<file path="src/rtl/projectile_pkg.sv">
// Shared types, constants and helpers for the projectile launcher and
// related slot allocators.
package projectile_pkg;

  typedef enum logic [0:0] {
    ALLOC_LOWEST = 1'b0,
    ALLOC_RR     = 1'b1
  } alloc_mode_t;

  localparam logic [7:0] FIRE_KEY_DEFAULT = 8'h29;

  // Number of set bits in a vector of up to 16 slots.
  function automatic logic [4:0] popcount(input logic [15:0] vec);
    logic [4:0] cnt;
    cnt = 5'd0;
    for (int i = 0; i < 16; i++) begin
      cnt = cnt + {4'd0, vec[i]};
    end
    return cnt;
  endfunction

endpackage

</file>
<file path="src/rtl/projectile_launcher_slot_picker.sv">
// Combinational slot allocator: picks the lowest set request, or the first
// set request at or after a start pointer with wrap-around.
module slot_picker
  import projectile_pkg::*;
#(
  parameter int          NUM_SLOTS  = 5,
  parameter alloc_mode_t ALLOC_MODE = ALLOC_LOWEST,
  localparam int         IW         = $clog2(NUM_SLOTS)
) (
  input  logic [NUM_SLOTS-1:0] req,
  input  logic [IW-1:0]        start,
  output logic                 valid,
  output logic [IW-1:0]        index
);

  logic [IW:0] pos_s;
  logic        hit_s;

  // Scan in priority order; the first hit is kept.
  always_comb begin
    valid = 1'b0;
    index = {IW{1'b0}};
    pos_s = {(IW+1){1'b0}};
    hit_s = 1'b0;
    for (int i = 0; i < NUM_SLOTS; i++) begin
      pos_s = (ALLOC_MODE == ALLOC_RR) ? ({1'b0, start} + (IW+1)'(i)) : (IW+1)'(i);
      pos_s = (pos_s >= (IW+1)'(NUM_SLOTS)) ? (pos_s - (IW+1)'(NUM_SLOTS)) : pos_s;
      hit_s = !valid && req[pos_s[IW-1:0]];
      index = hit_s ? pos_s[IW-1:0] : index;
      valid = valid | hit_s;
    end
  end

endmodule

</file>
<file path="src/rtl/projectile_launcher.sv">
// Allocates a keyboard launch request to one of NUM_SLOTS projectile movers,
// with per-press re-arm, frame cooldown and a live-projectile limit.
module projectile_launcher
  import projectile_pkg::*;
#(
  parameter int          NUM_SLOTS       = 5,
  parameter logic [7:0]  FIRE_KEY        = FIRE_KEY_DEFAULT,
  parameter int          COOLDOWN_FRAMES = 8,
  parameter alloc_mode_t ALLOC_MODE      = ALLOC_LOWEST,
  parameter int          MAX_LIVE        = NUM_SLOTS,
  localparam int         IW              = $clog2(NUM_SLOTS)
) (
  input  logic                 Clk,
  input  logic                 Reset_n,
  input  logic                 frame_clk_edge,
  input  logic [7:0]           keycode,
  input  logic                 press,
  input  logic                 dead_char,
  input  logic [NUM_SLOTS-1:0] slot_ready,
  output logic [NUM_SLOTS-1:0] fire,
  output logic [IW-1:0]        fire_idx,
  output logic                 cooldown_active,
  output logic [15:0]          launch_count
);

  localparam logic [4:0] MAX_LIVE_C = 5'(MAX_LIVE);
  localparam logic [7:0] COOLDOWN_C = 8'(COOLDOWN_FRAMES);

  logic [NUM_SLOTS-1:0] fire_r;
  logic [IW-1:0]        fire_idx_r;
  logic [IW-1:0]        rr_ptr_r;
  logic [7:0]           cooldown_r;
  logic [15:0]          launch_count_r;
  logic                 armed_r;

  logic                 key_down_s;
  logic [15:0]          busy_s;
  logic [4:0]           live_s;
  logic                 pick_valid_s;
  logic [IW-1:0]        pick_idx_s;
  logic                 launch_s;
  logic [NUM_SLOTS-1:0] fire_next_s;
  logic [IW-1:0]        rr_next_s;

  slot_picker #(
    .NUM_SLOTS (NUM_SLOTS),
    .ALLOC_MODE(ALLOC_MODE)
  ) u_picker (
    .req  (slot_ready),
    .start(rr_ptr_r),
    .valid(pick_valid_s),
    .index(pick_idx_s)
  );

  // Launch qualification and next-value computation.
  always_comb begin
    key_down_s = (keycode == FIRE_KEY) && press;
    busy_s = 16'd0;
    busy_s[NUM_SLOTS-1:0] = ~slot_ready;
    live_s = popcount(busy_s);
    launch_s = frame_clk_edge && key_down_s && armed_r && !dead_char &&
               (cooldown_r == 8'd0) && (live_s < MAX_LIVE_C) && pick_valid_s;
    fire_next_s = launch_s ? (NUM_SLOTS'(1'b1) << pick_idx_s) : {NUM_SLOTS{1'b0}};
    rr_next_s = (pick_idx_s == IW'(NUM_SLOTS - 1)) ? {IW{1'b0}} : (pick_idx_s + IW'(1'b1));
  end

  // Launcher state; everything except the strobe only moves on frame edges.
  always_ff @(posedge Clk) begin
    if (!Reset_n) begin
      fire_r         <= {NUM_SLOTS{1'b0}};
      fire_idx_r     <= {IW{1'b0}};
      rr_ptr_r       <= {IW{1'b0}};
      cooldown_r     <= 8'd0;
      launch_count_r <= 16'd0;
      armed_r        <= 1'b1;
    end else begin
      fire_r <= fire_next_s;
      if (frame_clk_edge) begin
        if (launch_s) begin
          fire_idx_r     <= pick_idx_s;
          armed_r        <= 1'b0;
          cooldown_r     <= COOLDOWN_C;
          launch_count_r <= launch_count_r + 16'd1;
          if (ALLOC_MODE == ALLOC_RR) begin
            rr_ptr_r <= rr_next_s;
          end
        end else begin
          // Refused launches leave armed alone so a held press fires later.
          if (!key_down_s) begin
            armed_r <= 1'b1;
          end
          if (cooldown_r != 8'd0) begin
            cooldown_r <= cooldown_r - 8'd1;
          end
        end
      end
    end
  end

  assign fire            = fire_r;
  assign fire_idx        = fire_idx_r;
  assign cooldown_active = (cooldown_r != 8'd0);
  assign launch_count    = launch_count_r;

endmodule

</file>
<file path="config.mk">
export PLATFORM = asap7
export DESIGN_NAME = projectile_launcher
export DESIGN_NICKNAME = d
export VERILOG_FILES = /design/src/rtl/projectile_pkg.sv /design/src/rtl/projectile_launcher_slot_picker.sv /design/src/rtl/projectile_launcher.sv
export SDC_FILE = /design/constraint.sdc
export NUM_CORES = 1
export LEC_CHECK = 0
export ABC_CLOCK_PERIOD_IN_PS = 1300
export BUFFER_PORTS_ARGS = -buffer_cell BUFx2_ASAP7_75t_R
export CAP_MARGIN = 15
export CORE_MARGIN = 0.75
export CORE_UTILIZATION = 50
export CORNER = WC
export CTS_CLUSTER_SIZE = 14
export DETAILED_ROUTE_END_ITERATION = 8
export GPL_TIMING_DRIVEN = 0
export PLACE_DENSITY = 0.76
export SYNTH_ARGS = -nofsm -noshare
export SYNTH_HDL_FRONTEND = slang
export SYNTH_SLANG_ARGS = --single-unit
</file>
<file path="constraint.sdc">
# times in ps, capacitances in fF
create_clock -name Clk -period 1300 [get_ports Clk]
set_clock_uncertainty 5 [all_clocks]
set_input_delay 130 -clock Clk [delete_from_list [all_inputs] [get_ports Clk]]
set_output_delay 130 -clock Clk [all_outputs]
set_load 3 [all_outputs]
</file>
<file path="asap7_excerpts/config.mk">
# From asap7/config.mk (excerpt)
# The design's config.mk overrides what is set with ?=.
export DONT_USE_CELLS          = *x1p*_ASAP7* *xp*_ASAP7*
export DONT_USE_CELLS          += SDF* ICG*
export PLACE_DENSITY ?= 0.60
export MIN_ROUTING_LAYER       ?= M2
export MIN_CLK_ROUTING_LAYER   ?= M4
export MAX_ROUTING_LAYER       ?= M7
</file>
<file path="asap7_excerpts/tech.lef">
# From asap7/lef/asap7_tech_1x_201209.lef (excerpt)
LAYER M2
  TYPE ROUTING ;
  DIRECTION HORIZONTAL ;
  WIDTH 0.018 ;
  PITCH 0.045 0.036 ;
END M2
LAYER M3
  TYPE ROUTING ;
  DIRECTION VERTICAL ;
  PITCH 0.036 ;
  WIDTH 0.018 ;
END M3
LAYER M4
  TYPE ROUTING ;
  DIRECTION HORIZONTAL ;
  PITCH 0.048 ;
  WIDTH 0.024 ;
END M4
LAYER M5
  TYPE ROUTING ;
  DIRECTION VERTICAL ;
  PITCH 0.048 ;
  WIDTH 0.024 ;
END M5
LAYER M6
  TYPE ROUTING ;
  DIRECTION HORIZONTAL ;
  PITCH 0.064 ;
  WIDTH 0.032 ;
END M6
LAYER M7
  TYPE ROUTING ;
  DIRECTION VERTICAL ;
  PITCH 0.064 ;
  WIDTH 0.032 ;
  TYPE ROUTING ;
  DIRECTION VERTICAL ;
END M7
# From asap7/lef/asap7sc7p5t_28_R_1x_220121a.lef (excerpt)
SITE asap7sc7p5t
  CLASS CORE ;
  SIZE 0.054 BY 0.270 ;
END asap7sc7p5t
</file>
<file path="asap7_excerpts/setRC.tcl">
# From asap7/setRC.tcl (excerpt)
# kohm/um and fF/um, for estimates until the routed wires are extracted.
set_layer_rc -layer M2 -resistance 4.62311E-02 -capacitance 1.84542E-01
set_layer_rc -layer M3 -resistance 3.63251E-02 -capacitance 1.53955E-01
set_layer_rc -layer M4 -resistance 2.03083E-02 -capacitance 1.89434E-01
set_layer_rc -layer M5 -resistance 1.93005E-02 -capacitance 1.71593E-01
set_layer_rc -layer M6 -resistance 1.18619E-02 -capacitance 1.76146E-01
set_layer_rc -layer M7 -resistance 1.25311E-02 -capacitance 1.47030E-01
set_wire_rc -signal -resistance 3.23151E-02 -capacitance 1.73323E-01
set_wire_rc -clock -resistance 5.13971E-02 -capacitance 1.44549E-01
</file>
<file path="asap7_excerpts/cells.lib">
/* An excerpt, not the whole library; the values are those that the flow read. Cells: for some kinds
   of gate, the type with the most total area after synthesis of run 1. Some cells of the worst
   setup path after synthesis of run 1 are included. Delay tables are given for some arcs of that
   path. Where several tables fit an arc's edges, the slowest sets its delay; tables that set no
   delay on this path are left out. All files have the units and conditions of the first. Other
   cells, attributes and tables are omitted. */
/* asap7/lib/NLDM/asap7sc7p5t_AO_RVT_SS_nldm_211120.lib.gz */
library (asap7sc7p5t_AO_RVT_SS_nldm_211120) {
  delay_model : table_lookup;
  capacitive_load_unit (1,ff);
  leakage_power_unit : "1pW";
  time_unit : "1ps";
  voltage_unit : "1V";
  input_threshold_pct_fall : 50;
  input_threshold_pct_rise : 50;
  nom_temperature : 100;
  nom_voltage : 0.63;
  output_threshold_pct_fall : 50;
  output_threshold_pct_rise : 50;
  slew_lower_threshold_pct_fall : 10;
  slew_lower_threshold_pct_rise : 10;
  slew_upper_threshold_pct_fall : 90;
  slew_upper_threshold_pct_rise : 90;
  operating_conditions (PVT_0P63V_100C) {
    process : 1;
    temperature : 100;
    voltage : 0.63;
  }
  lu_table_template (delay_template_7x7_x1) {
    variable_1 : input_net_transition;
    variable_2 : total_output_net_capacitance;
  }
  cell (AO32x1_ASAP7_75t_R) {
    area : 0.11664;
    pin (Y) {
      direction : output;
      function : "(A1 * A2 * A3) + (B1 * B2)";
      timing () {
        related_pin : "A2";
        timing_sense : positive_unate;
        timing_type : combinational;
        when : "(A1 * A3 * B1 * !B2)";
        cell_rise (delay_template_7x7_x1) {
          index_1 ("5, 10, 20, 40, 80, 160, 320");
          index_2 ("0.72, 1.44, 2.88, 5.76, 11.52, 23.04, 46.08");
          values ( \
            "32.6823, 38.5894, 48.8499, 67.8632, 104.934, 178.65, 325.829", \
            "34.0297, 39.9348, 50.2149, 69.2184, 106.287, 180.004, 327.182", \
            "36.5737, 42.472, 52.7516, 71.7593, 108.837, 182.559, 329.738", \
            "41.4981, 47.4199, 57.7068, 76.7396, 113.823, 187.557, 334.741", \
            "49.4339, 55.4756, 65.9371, 85.0961, 122.218, 195.981, 343.174", \
            "60.6815, 67.0039, 77.599, 96.9493, 134.252, 208.145, 355.286", \
            "75.6254, 82.4974, 93.6431, 113.169, 150.546, 224.967, 372.212" \
          );
        }
      }
    }
    pin (A1) {
      direction : input;
      capacitance : 0.466978;
    }
    pin (A2) {
      direction : input;
      capacitance : 0.382854;
    }
    pin (A3) {
      direction : input;
      capacitance : 0.431154;
    }
    pin (B1) {
      direction : input;
      capacitance : 0.415392;
    }
    pin (B2) {
      direction : input;
      capacitance : 0.373094;
    }
  }
}
/* asap7/lib/NLDM/asap7sc7p5t_INVBUF_RVT_SS_nldm_220122.lib.gz */
library (asap7sc7p5t_INVBUF_RVT_SS_nldm_211120) {
  lu_table_template (delay_template_7x7_x1) {
    variable_1 : input_net_transition;
    variable_2 : total_output_net_capacitance;
  }
  cell (BUFx2_ASAP7_75t_R) {
    area : 0.0729;
    pin (Y) {
      direction : output;
      function : "A";
      timing () {
        related_pin : "A";
        timing_sense : positive_unate;
        timing_type : combinational;
        cell_rise (delay_template_7x7_x1) {
          index_1 ("5, 10, 20, 40, 80, 160, 320");
          index_2 ("1.44, 2.88, 5.76, 11.52, 23.04, 46.08, 92.16");
          values ( \
            "24.4071, 29.7048, 39.3654, 58.0474, 95.0163, 168.819, 316.285", \
            "26.3042, 31.6256, 41.1868, 59.9505, 96.839, 170.67, 318.201", \
            "29.897, 35.1704, 44.8399, 63.53, 100.531, 174.337, 321.807", \
            "36.702, 41.9959, 51.6744, 70.2806, 107.291, 181.112, 328.579", \
            "46.8935, 52.3365, 62.1418, 80.8792, 117.768, 191.583, 339.081", \
            "60.9308, 66.7068, 76.5867, 95.437, 132.318, 205.994, 353.48", \
            "79.8397, 86.3696, 96.8407, 115.442, 152.355, 226.391, 373.977" \
          );
        }
      }
    }
    pin (A) {
      direction : input;
      capacitance : 0.5065;
    }
  }
  cell (INVx1_ASAP7_75t_R) {
    area : 0.04374;
    leakage_power () {
      value : 707.158;
    }
    pin (Y) {
      direction : output;
      function : "!A";
    }
    pin (A) {
      direction : input;
      capacitance : 0.578766;
    }
  }
}
/* asap7/lib/NLDM/asap7sc7p5t_SEQ_RVT_SS_nldm_220123.lib */
library (asap7sc7p5t_SEQ_RVT_SS_nldm_220123) {
  cell (DFFHQNx1_ASAP7_75t_R) {
    area : 0.2916;
    leakage_power () {
      value : 3148.24;
    }
    pin (QN) {
      direction : output;
      function : "IQN";
    }
    pin (CLK) {
      direction : input;
      capacitance : 0.446638;
    }
    pin (D) {
      direction : input;
      capacitance : 0.524726;
    }
    ff (IQN,IQNN) {
      clocked_on : "CLK";
      next_state : "!D";
    }
  }
}
/* asap7/lib/NLDM/asap7sc7p5t_SIMPLE_RVT_SS_nldm_211120.lib.gz */
library (asap7sc7p5t_SIMPLE_RVT_SS_nldm_211120) {
  lu_table_template (delay_template_7x7_x1) {
    variable_1 : input_net_transition;
    variable_2 : total_output_net_capacitance;
  }
  cell (AND2x2_ASAP7_75t_R) {
    area : 0.08748;
    leakage_power () {
      value : 2258.46;
    }
    pin (Y) {
      direction : output;
      function : "(A * B)";
    }
    pin (A) {
      direction : input;
      capacitance : 0.447496;
    }
    pin (B) {
      direction : input;
      capacitance : 0.490388;
    }
  }
  cell (AND3x1_ASAP7_75t_R) {
    area : 0.08748;
    pin (Y) {
      direction : output;
      function : "(A * B * C)";
      timing () {
        related_pin : "C";
        timing_sense : positive_unate;
        timing_type : combinational;
        cell_rise (delay_template_7x7_x1) {
          index_1 ("5, 10, 20, 40, 80, 160, 320");
          index_2 ("0.72, 1.44, 2.88, 5.76, 11.52, 23.04, 46.08");
          values ( \
            "34.1671, 40.0659, 50.325, 69.287, 106.292, 179.949, 327.05", \
            "35.3801, 41.2775, 51.5243, 70.4893, 107.495, 181.143, 328.236", \
            "37.4584, 43.3285, 53.571, 72.5493, 109.565, 183.218, 330.315", \
            "41.2338, 47.1267, 57.3482, 76.3289, 113.352, 187.009, 334.128", \
            "47.3412, 53.3992, 63.8947, 83.0765, 120.132, 193.68, 340.797", \
            "56.6691, 63.0106, 73.7099, 93.0475, 130.483, 204.179, 351.303", \
            "70.0145, 76.8904, 88.2058, 107.824, 145.312, 219.354, 366.719" \
          );
        }
      }
    }
    pin (A) {
      direction : input;
      capacitance : 0.548668;
    }
    pin (B) {
      direction : input;
      capacitance : 0.511133;
    }
    pin (C) {
      direction : input;
      capacitance : 0.510343;
    }
  }
  cell (NAND2x1_ASAP7_75t_R) {
    area : 0.08748;
    leakage_power () {
      value : 1019.9;
    }
    pin (Y) {
      direction : output;
      function : "(!A) + (!B)";
    }
    pin (A) {
      direction : input;
      capacitance : 0.924899;
    }
    pin (B) {
      direction : input;
      capacitance : 0.924444;
    }
  }
}
</file>
# Use of the excerpt's cells after synthesis of run 1
[synth_cell_usage] cell_type="DFFHQNx1" count=33 total_area_um2=9.623
[synth_cell_usage] cell_type="INVx1" count=37 total_area_um2=1.618
[synth_cell_usage] cell_type="AND2x2" count=18 total_area_um2=1.575
[synth_cell_usage] cell_type="AND3x1" count=16 total_area_um2=1.400
[synth_cell_usage] cell_type="NAND2x1" count=13 total_area_um2=1.137
[synth_cell_usage] cell_type="AO32x1" count=2 total_area_um2=0.233
[synth_cell_usage] cell_type="BUFx2" count=3 total_area_um2=0.219
[synth_cell_usage] cell_type="other types (23)" count=91 total_area_um2=10.075
[synth_cell_usage] cell_type="total" count=213 total_area_um2=25.880

# Slew, load and delay along the worst setup path after synthesis of run 1
# OpenSTA, ideal clock, no wires.
[synth_launch] path_type="in2reg" port_arrival_ps=130.0
[synth_arcs] cell_type="AND3x1" pins="C -> Y" edges="rise -> rise" input_slew_ps=0.0 load_cap_fF=2.53 arc_delay_ps=46.7
[synth_arcs] cell_type="AND5x1" pins="E -> Y" edges="rise -> rise" input_slew_ps=44.6 load_cap_fF=3.58 arc_delay_ps=84.4
[synth_arcs] cell_type="AND3x1" pins="B -> Y" edges="rise -> rise" input_slew_ps=64.6 load_cap_fF=2.27 arc_delay_ps=58.8
[synth_arcs] cell_type="AND2x2" pins="B -> Y" edges="rise -> rise" input_slew_ps=42.1 load_cap_fF=2.87 arc_delay_ps=45.3
[synth_arcs] cell_type="AO32x1" pins="A2 -> Y" edges="rise -> rise" input_slew_ps=28.7 load_cap_fF=0.51 arc_delay_ps=37.0
[synth_arcs] cell_type="BUFx2" pins="A -> Y" edges="rise -> rise" input_slew_ps=19.6 load_cap_fF=0.52 arc_delay_ps=26.4
[synth_path_end] t_arrival_ps=428.5 t_required_ps=1267.4 path_slack_ps=838.9

==> results of run 1 <==
==> cell type report <==
type                       count  area share
multi-input combinational    136       0.442
sequential                    33       0.308
clock buffer                   8      0.0271
timing repair buffer          41      0.0957
buffer                         7      0.0266
inverter                      37      0.0518
tap                           52      0.0486
==> per-layer routing <==
metal | share of wire | track usage | vias up | wire length (um)
M1 | - | - | 818 | -
M2 | 0.41 | 0.173 | 1020 | 186
M3 | 0.46 | 0.144 | 83 | 211
M4 | 0.075 | 0.0287 | 29 | 34
M5 | 0.046 | 0.0341 | 0 | 21
M6 | 0 | 0 | 0 | 0
M7 | 0 | 0 | - | 0
==> worst max-delay path: cells and delay by family (launching register included) <==
kind | cells | cell delay (ps)
DFF | 1 | 118
buffers and inverters | 2 | 60
and+or+nand+nor | 2 | 92
==> state kept, by name, summed over array words and instances (netlist names) <==
name          count
cooldown_r        8
fire              5
armed_r           1
fire_idx          3
launch_count     16
==> layout by cell type (no fill, tap or decap), types with 4 or more instances in the layout <==
cell type	synthesis	layout
OR3x1	5	5
OR5x1	5	5
INVx1	37	37
AO21x1	11	11
DFFHQNx1	33	33
AND2x2	18	18
BUFx2	3	50
AND4x1	15	15
XNOR2x2	6	6
AND3x1	16	16
AOI21x1	6	6
NOR2x1	11	11
OR4x1	4	4
NAND2x1	13	13
==> worst max-delay path by stage <==
stage                                           to  slack (ps)                  startpoint  cells after the start
final                              cooldown_active         816  cooldown_r[0]$_SDFFE_PN0P_                      4
after global routing               cooldown_active         798  cooldown_r[0]$_SDFFE_PN0P_                      4
after CTS                          cooldown_active         815  cooldown_r[0]$_SDFFE_PN0P_                      4
after detailed placement  fire_idx[0]$_SDFFE_PN0P_         794                       press                      7
after global placement    fire_idx[0]$_SDFFE_PN0P_         794                       press                      7
after floorplan           fire_idx[0]$_SDFFE_PN0P_         839                       press                      6
==> logic make-up after synthesis <==
family,after synthesis,synth area share
xor+xnor,7,0.0439
compound gates,29,0.119
simple gates,100,0.370
flops,33,0.372
buf+inv,44,0.0946
==> where the power goes <==
| part | total (W) | switching, W | internal, W |
|---|---|---|---|
| registers | 0.0000296 | 0.00000248 | 0.0000270 |
| logic | 0.0000289 | 0.0000149 | 0.0000136 |
| clock network | 0.0000166 | 0.00000791 | 0.00000868 |
| total | 0.0000750 | 0.0000253 | 0.0000493 |
==> through the flow <==
| step | hold slack [ps] | setup slack (ps) |
|---|---|---|
| 2_1_floorplan | 69.9 | 839 |
| 3_3_place_gp | 72.2 | 794 |
| 3_5_place_dp | 72.9 | 794 |
| 4_1_cts | 71.7 | 815 |
| 5_1_grt | 69.6 | 798 |
| 6_report | 73.2 | 816 |
==> flow_metrics.tcl, run 1 <==
set metrics [dict create \
    cts_tree "done" \
    crit_path_end_kind "output pin" \
    cts_resized 0 \
    wirelength_um 455 \
    ir_worst_vdd_uv 849 \
    vias_per_cell 6.21 \
    place_inst 306 \
    rsz0062_at_grt "no" \
    fin_util 0.619 \
    final_nets 279 \
    syn_area_um2 25.9 \
    slew_violations 0 \
    drive_gt1_frac 0.355 \
    synth.area.top_cells "DFFHQNx1 (37%), INVx1 (6.3%), AND2x2 (6.1%), AND4x1 (5.9%), AND3x1 (5.4%)" \
    syn_avg_cell_area_um2 0.122 \
    antenna_left 0 \
    crit_required_ps 1165 \
    worstSetupPathType "flip-flop to output pin" \
    synth_top_area_share 0.372 \
    yosys.area.top_type "DFFHQNx1" \
    io_pins 43 \
    whs_path_depth 1 \
    multiInputGateArea_um2 13.8 \
    r2r-start "cooldown_r[0]$_SDFFE_PN0P_" \
    leakage_nw 414 \
    slowest_stage "DFFHQNx1" \
    dr.pass1.iters 3 \
    yosysWarnings 1 \
    numCtsBuffers 5 \
    synthFlopType "DFFHQNx1" \
    first_iter_violations 38 \
    first_global_vias 1823 \
    tightest_slew_ps 106 \
    core_area_um2 50.4 \
    syn_inst 213 \
    instances_no_fill 314 \
    cp_slowest_stage_delay_ps 118 \
    p_per_area_nw_per_um2 2400 \
    cts_root_buffer "BUFx2" \
    ys_top_cells_by_count "INVx1 (37), DFFHQNx1 (33), AND2x2 (18)" \
    relSlewSlack 0.668 \
    fin_setup_tns_ps 0 \
    wire_per_inst_um 1.45 \
    cts_sinks 33 \
    critical_path.cell_chain "AND4x1 > AND2x2 > INVx1 > BUFx2" \
    row_count 26 \
    hold_path.class "flip-flop to flip-flop" \
    die_x_um 8.69 \
    grt.total_usage 0.0774 \
    syn2layout_area_growth_pct 20.7 \
    hold_buffers 0 \
    design_area_um2 31.2 \
    place.gp.congestion 0.538 \
    die_area_um2 75.6 \
    cap_violations 0 \
    clk_pin_slew_ps 50 \
    power_w 0.0000750 \
    grt_max_degree 11 \
    fin_crit_ps 484 \
    reg2reg_depth 6 \
    async_flop_share 0 \
    dpl.hpwl_um 354 \
    htree_levels 2 \
    num_vias 1950 \
    grt-ovfl-total 0 \
    synth_cell_types 30 \
    fin_crit_sh 0.372 \
    antenna_cells 0 \
    fmax_ghz 2.07 \
    r2r_slack_ps 833 \
    clockBufferDepth 2 \
    crit_fanout 7 \
    crit_path_start_kind "flip-flop" \
    seq_area_um2 9.62 \
    r2r-end "fire_idx[0]$_SDFFE_PN0P_" \
    fill_cells 292 \
    yosysMostFrequentCell "INVx1" \
    clkLatencyLatePin_ps 77 \
    die_h_um 8.69 \
    setup_viol 0 \
    initial_core_util 0.513 \
    min_from "fire_idx[2]$_SDFFE_PN0P_" \
    port_buffers 41 \
    postPlaceCellArea_um2 30.4 \
    worst_ep_arrival_time_ps 349 \
    synth_seq_cells 33 \
    route.detailed.drc 0 \
    outcome "complete, no violations" \
    grt_pass1_wl_um 758 \
    holdPathEnd "fire_idx[2]$_SDFFE_PN0P_" \
    post-cts-setup-buffer-count 0 \
    ys_seq_area_frac 0.372 \
    finalHoldViolations 0 \
    syn_nets 231 \
]
Note: power is estimated with default switching activity, not from simulation.
==> run 2, diff against run 1 <==
- ABC_CLOCK_PERIOD_IN_PS: 1300 -> 501
- clock period: 1300 -> 501 ps (I/O delays scaled with it)
==> flow_metrics.tcl, run 2 (synthesized netlist as in run 1, its figures left out) <==
set metrics [dict create \
    grt_util_m2 0.174 \
    final_cell_mix "BUFx2 (51), INVx1 (37), DFFHQNx1 (33)" \
    fill_cells 291 \
    worst_ep_arrival_time_ps 520 \
    row_count 26 \
    die_area_um2 75.6 \
    die_h_um 8.69 \
    cap_violations 0 \
    cts_tree "done" \
    first_iter_violations 43 \
    wl_m4_um 36 \
    numCtsBuffers 5 \
    relSlewSlack 0.661 \
    finalHoldViolations 0 \
    seq_area_um2 9.62 \
    multiInputGateArea_um2 13.8 \
    io_pins 43 \
    dr.pass1.iters 3 \
    crit_path_end_kind "flip-flop" \
    clkLatencyLatePin_ps 77 \
    wirelength_um 461 \
    initial_core_util 0.513 \
    tightest_slew_ps 109 \
    outcome "complete, no violations" \
    route.detailed.drc 0 \
    crit_fanout 7 \
    place.gp.congestion 0.538 \
    m3RoutedLength_um 208 \
    r2r_slack_ps 34 \
    dpl.hpwl_um 354 \
    fin_setup_tns_ps 0 \
    drive_gt1_frac 0.357 \
    cts_resized 0 \
    syn2layout_area_growth_pct 21.0 \
    final_nets 280 \
    num_vias 1939 \
    antenna_cells 0 \
    grt_use_m3 0.144 \
    wire_per_inst_um 1.46 \
    grt_max_degree 11 \
    htree_levels 2 \
    use_m4 0.0287 \
    port_buffers 41 \
    first_global_vias 1830 \
    crit_path_start_kind "flip-flop" \
    slew_violations 0 \
    clk_pin_slew_ps 50 \
    cts_root_buffer "BUFx2" \
    leakage_nw 415 \
    place_inst 306 \
    fin_crit_ps 467 \
    grt.total_usage 0.0775 \
    reg2reg_depth 6 \
    fin_crit_sh 0.932 \
    worstSetupPathType "flip-flop to flip-flop" \
    wirelength_m2_um 194 \
    ir_worst_vdd_uv 2180 \
    core_area_um2 50.4 \
    hold_ws_ps 8.93 \
    fmax_ghz 2.14 \
    setup_viol 0 \
    grt-ovfl-total 0 \
    cts_sinks 33 \
    post-cts-setup-buffer-count 0 \
    antenna_left 0 \
    die_x_um 8.69 \
    whs_path_depth 3 \
    grt_pass1_wl_um 759 \
    grt_busiest_layer "M2" \
    clockBufferDepth 2 \
    largest_register_ffs 16 \
    hold_path.class "primary input to flip-flop" \
    vias_per_cell 6.16 \
    rsz0062_at_grt "no" \
    crit_required_ps 554 \
    final_common_cell "BUFx2" \
    power_w 0.000194 \
    instances_no_fill 315 \
    p_per_area_nw_per_um2 6190 \
]
## run 2: cell types whose count changed in the layout (fill, tap and decap cells not counted), sizes merged
cell / change
BUF: +1
## run 2: where the power goes
part           switching [W]  leakage (nW)   total, W  internal, W
registers         0.00000644          84.8  0.0000766    0.0000701
logic              0.0000385           316  0.0000743    0.0000355
clock network      0.0000204          14.1  0.0000430    0.0000225
## run 2: worst paths after layout
| kind | start | endpoint |
|---|---|---|
| max | cooldown_r[0]$_SDFFE_PN0P_ | fire_idx[0]$_SDFFE_PN0P_ |
| min reg2reg | fire_idx[2]$_SDFFE_PN0P_ | fire_idx[2]$_SDFFE_PN0P_ |
| max reg2reg | cooldown_r[0]$_SDFFE_PN0P_ | fire_idx[0]$_SDFFE_PN0P_ |
| min | slot_ready[0] | fire[1]$_SDFF_PP0_ |
## run 2: metrics by stage
stage	setup slack (ps)	area, um2	utilization
finish	33.9	31.3	0.621
detailed placement	45.0	30.4	0.603
CTS	36.0	31.3	0.621
global placement	48.0	30.4	0.603
floorplan	71.3	25.9	-
global route	16.7	31.3	0.621
## run 2: repair_timing
| action | CTS | global route |
|---|---|---|
| hold buffers | 1 | 0 |
| hold endpoints to repair | 1 | 0 |
| endpoints found under the setup margin | 0 | 0 |
## run 2: final cells by class
class	count	area share
multi-input combinational	136	0.441
buffer	7	0.0265
sequential	33	0.307
clock buffer	8	0.0270
inverter	37	0.0517
timing repair buffer	42	0.0978
tap	52	0.0484
## run 2: metal layers
| layer | vias up | part of all wire |
|---|---|---|
| M1 | 820 | - |
| M2 | 1010 | 0.42 |
| M3 | 79 | 0.45 |
| M4 | 30 | 0.078 |
| M5 | 0 | 0.046 |
| M6 | 0 | 0 |
| M7 | - | 0 |
## run 2: critical path, stage by stage, from the launching register on
cell	delay [ps]
DFFHQNx1	120
AND3x1	77
AND4x2	74
AND3x1	56
AND2x2	48
AO32x1	39
BUFx2	27
==> run 3, diff against run 2 <==
- ABC_CLOCK_PERIOD_IN_PS: 501 -> 423
- PLACE_DENSITY: 0.76 -> 0.79
- clock period: 501 -> 423 ps (I/O delays scaled with it)
==> flow_metrics.tcl, run 3 (synthesized netlist as in run 1, its figures left out) <==
set metrics [dict create \
    outcome "finished with violations" \
    failed_checks "setup timing" \
    grt_max_degree 11 \
    dr.pass1.iters 3 \
    antenna_cells 0 \
    hold_path.class "primary input to flip-flop" \
    fin_util 0.709 \
    place.gp.congestion 0.544 \
    final_cell_mix "BUFx2 (88), INVx1 (36), DFFHQNx1 (33)" \
    wl_m4_um 38 \
    cap_violations 0 \
    fmax_ghz 2.33 \
    hold_ws_ps 12.2 \
    holdPathEnd "fire[1]$_SDFF_PP0_" \
    die_h_um 8.69 \
    finalHoldViolations 0 \
    slew_violations 0 \
    wirelength_m2_um 185 \
    core_area_um2 50.4 \
    setup_viol 5 \
    worstSetupStartpoint "cooldown_r[1]$_SDFFE_PN0P_" \
    grt.total_usage 0.0824 \
    cts_sinks 33 \
    fin_setup_tns_ps -15.7 \
    wirelength_um 527 \
    htree_levels 2 \
    dpl.hpwl_um 354 \
    min_from "slot_ready[1]" \
    worstSetupPathType "flip-flop to flip-flop" \
    tightest_slew_ps 104 \
    drive_gt1_frac 0.478 \
    num_vias 2223 \
    numCtsBuffers 5 \
    cts_tree "done" \
    r2r_slack_ps -6 \
    r2r-end "cooldown_r[3]$_SDFFE_PN0P_" \
    reg2reg_depth 9 \
    port_buffers 41 \
    crit_required_ps 471 \
    crit_path_end_kind "flip-flop" \
    initial_core_util 0.513 \
    fill_cells 258 \
    io_pins 43 \
    grt_pass1_wl_um 816 \
    final_nets 331 \
    leakage_nw 507 \
    crit_fanout 5 \
    syn2layout_area_growth_pct 38.1 \
    r2r-start "cooldown_r[1]$_SDFFE_PN0P_" \
    largest_register_ffs 16 \
    vias_per_cell 6.07 \
    wire_per_inst_um 1.44 \
    place_inst 306 \
    fin_ws_ps -6.20 \
    clockBufferDepth 2 \
    rsz0062_at_grt "yes" \
    whs_path_depth 3 \
    antenna_left 0 \
    final_common_cell "BUFx2" \
    first_global_vias 2044 \
    ir_worst_vdd_uv 2770 \
    crit_path_start_kind "flip-flop" \
    relSlewSlack 0.676 \
    die_x_um 8.69 \
    instances_no_fill 366 \
    grt-ovfl-total 0 \
    clk_pin_slew_ps 53 \
    p_per_area_nw_per_um2 7910 \
    route.detailed.drc 0 \
    cts_root_buffer "BUFx2" \
    row_count 26 \
    first_iter_violations 19 \
    m3RoutedLength_um 273 \
    die_area_um2 75.6 \
    fin_crit_sh 1.01 \
    clkLatencyLatePin_ps 79 \
    fin_crit_ps 429 \
    worst_ep_arrival_time_ps 477 \
]
run 3: cell count changes in the layout (fill, tap and decap cells not counted), sizes merged:
cell	previous run	this run
BUF	57	108
run 3: area by class of cell:
type,count,area [um2],share of cell area
flip-flops and latches,33,9.62,0.269
multi-input cells,136,14.2,0.396
inverters,37,1.63,0.0457
well taps,52,1.52,0.0424
repair buffers,93,7.13,0.199
clock buffers,8,0.846,0.0237
plain buffers,7,0.831,0.0232
run 3: how the worst max path moves through the flow:
stage | endpoint
floorplan | fire_idx[0]$_SDFFE_PN0P_
global placement | fire_idx[0]$_SDFFE_PN0P_
detailed placement | launch_count[11]$_SDFFE_PN0P_
CTS | cooldown_r[2]$_SDFFE_PN0P_
global route | cooldown_r[2]$_SDFFE_PN0P_
finish | cooldown_r[3]$_SDFFE_PN0P_
run 3: power by group:
part            total, W  leakage, nW  switching, W  internal, W
Clock          0.0000514         14.1     0.0000247    0.0000267
Sequential     0.0000877         84.8    0.00000462    0.0000830
Combinational   0.000144          408     0.0000635    0.0000799
run 3: layer usage:
layer | share of wire | global-route usage | up-vias
M1 | - | - | 923
M2 | 0.35 | 0.170 | 1154
M3 | 0.52 | 0.166 | 113
M4 | 0.072 | 0.0254 | 33
M5 | 0.055 | 0.0403 | 0
M6 | 0 | 0 | 0
M7 | 0 | 0 | -
run 3: timing repair:
| action | 4_1_cts | 5_1_grt |
|---|---|---|
| hold buffers | 2 | 0 |
| pin swaps | 2 | 12 |
| gates resized for setup | 1 | 14 |
| hold endpoints to repair | 2 | 0 |
| endpoints found under the setup margin | 11 | 14 |
| setup buffers | 17 | 33 |
run 3: critical path: stages, from the launching register on:
cell      delay [ps]
DFFHQNx1          97
BUFx3             37
AND4x1            44
AND2x2            35
INVx2             13
AO32x1            59
BUFx6f            35
BUFx6f            27
AO21x1            32
AOI21x1           18
run 3: through the flow:
| step | total power, W | worst slack (ps) | area (um2) |
|---|---|---|---|
| 6_report | 0.000283 | -6.20 | 35.8 |
| 5_1_grt | 0.000291 | -15.1 | 35.8 |
| 4_1_cts | 0.000238 | 1.62 | 32.7 |
| 3_5_place_dp | 0.000181 | -25.1 | 30.4 |
| 3_3_place_gp | 0.000181 | -24.9 | 30.4 |
| 2_1_floorplan | 0.000168 | -0.881 | 25.9 |
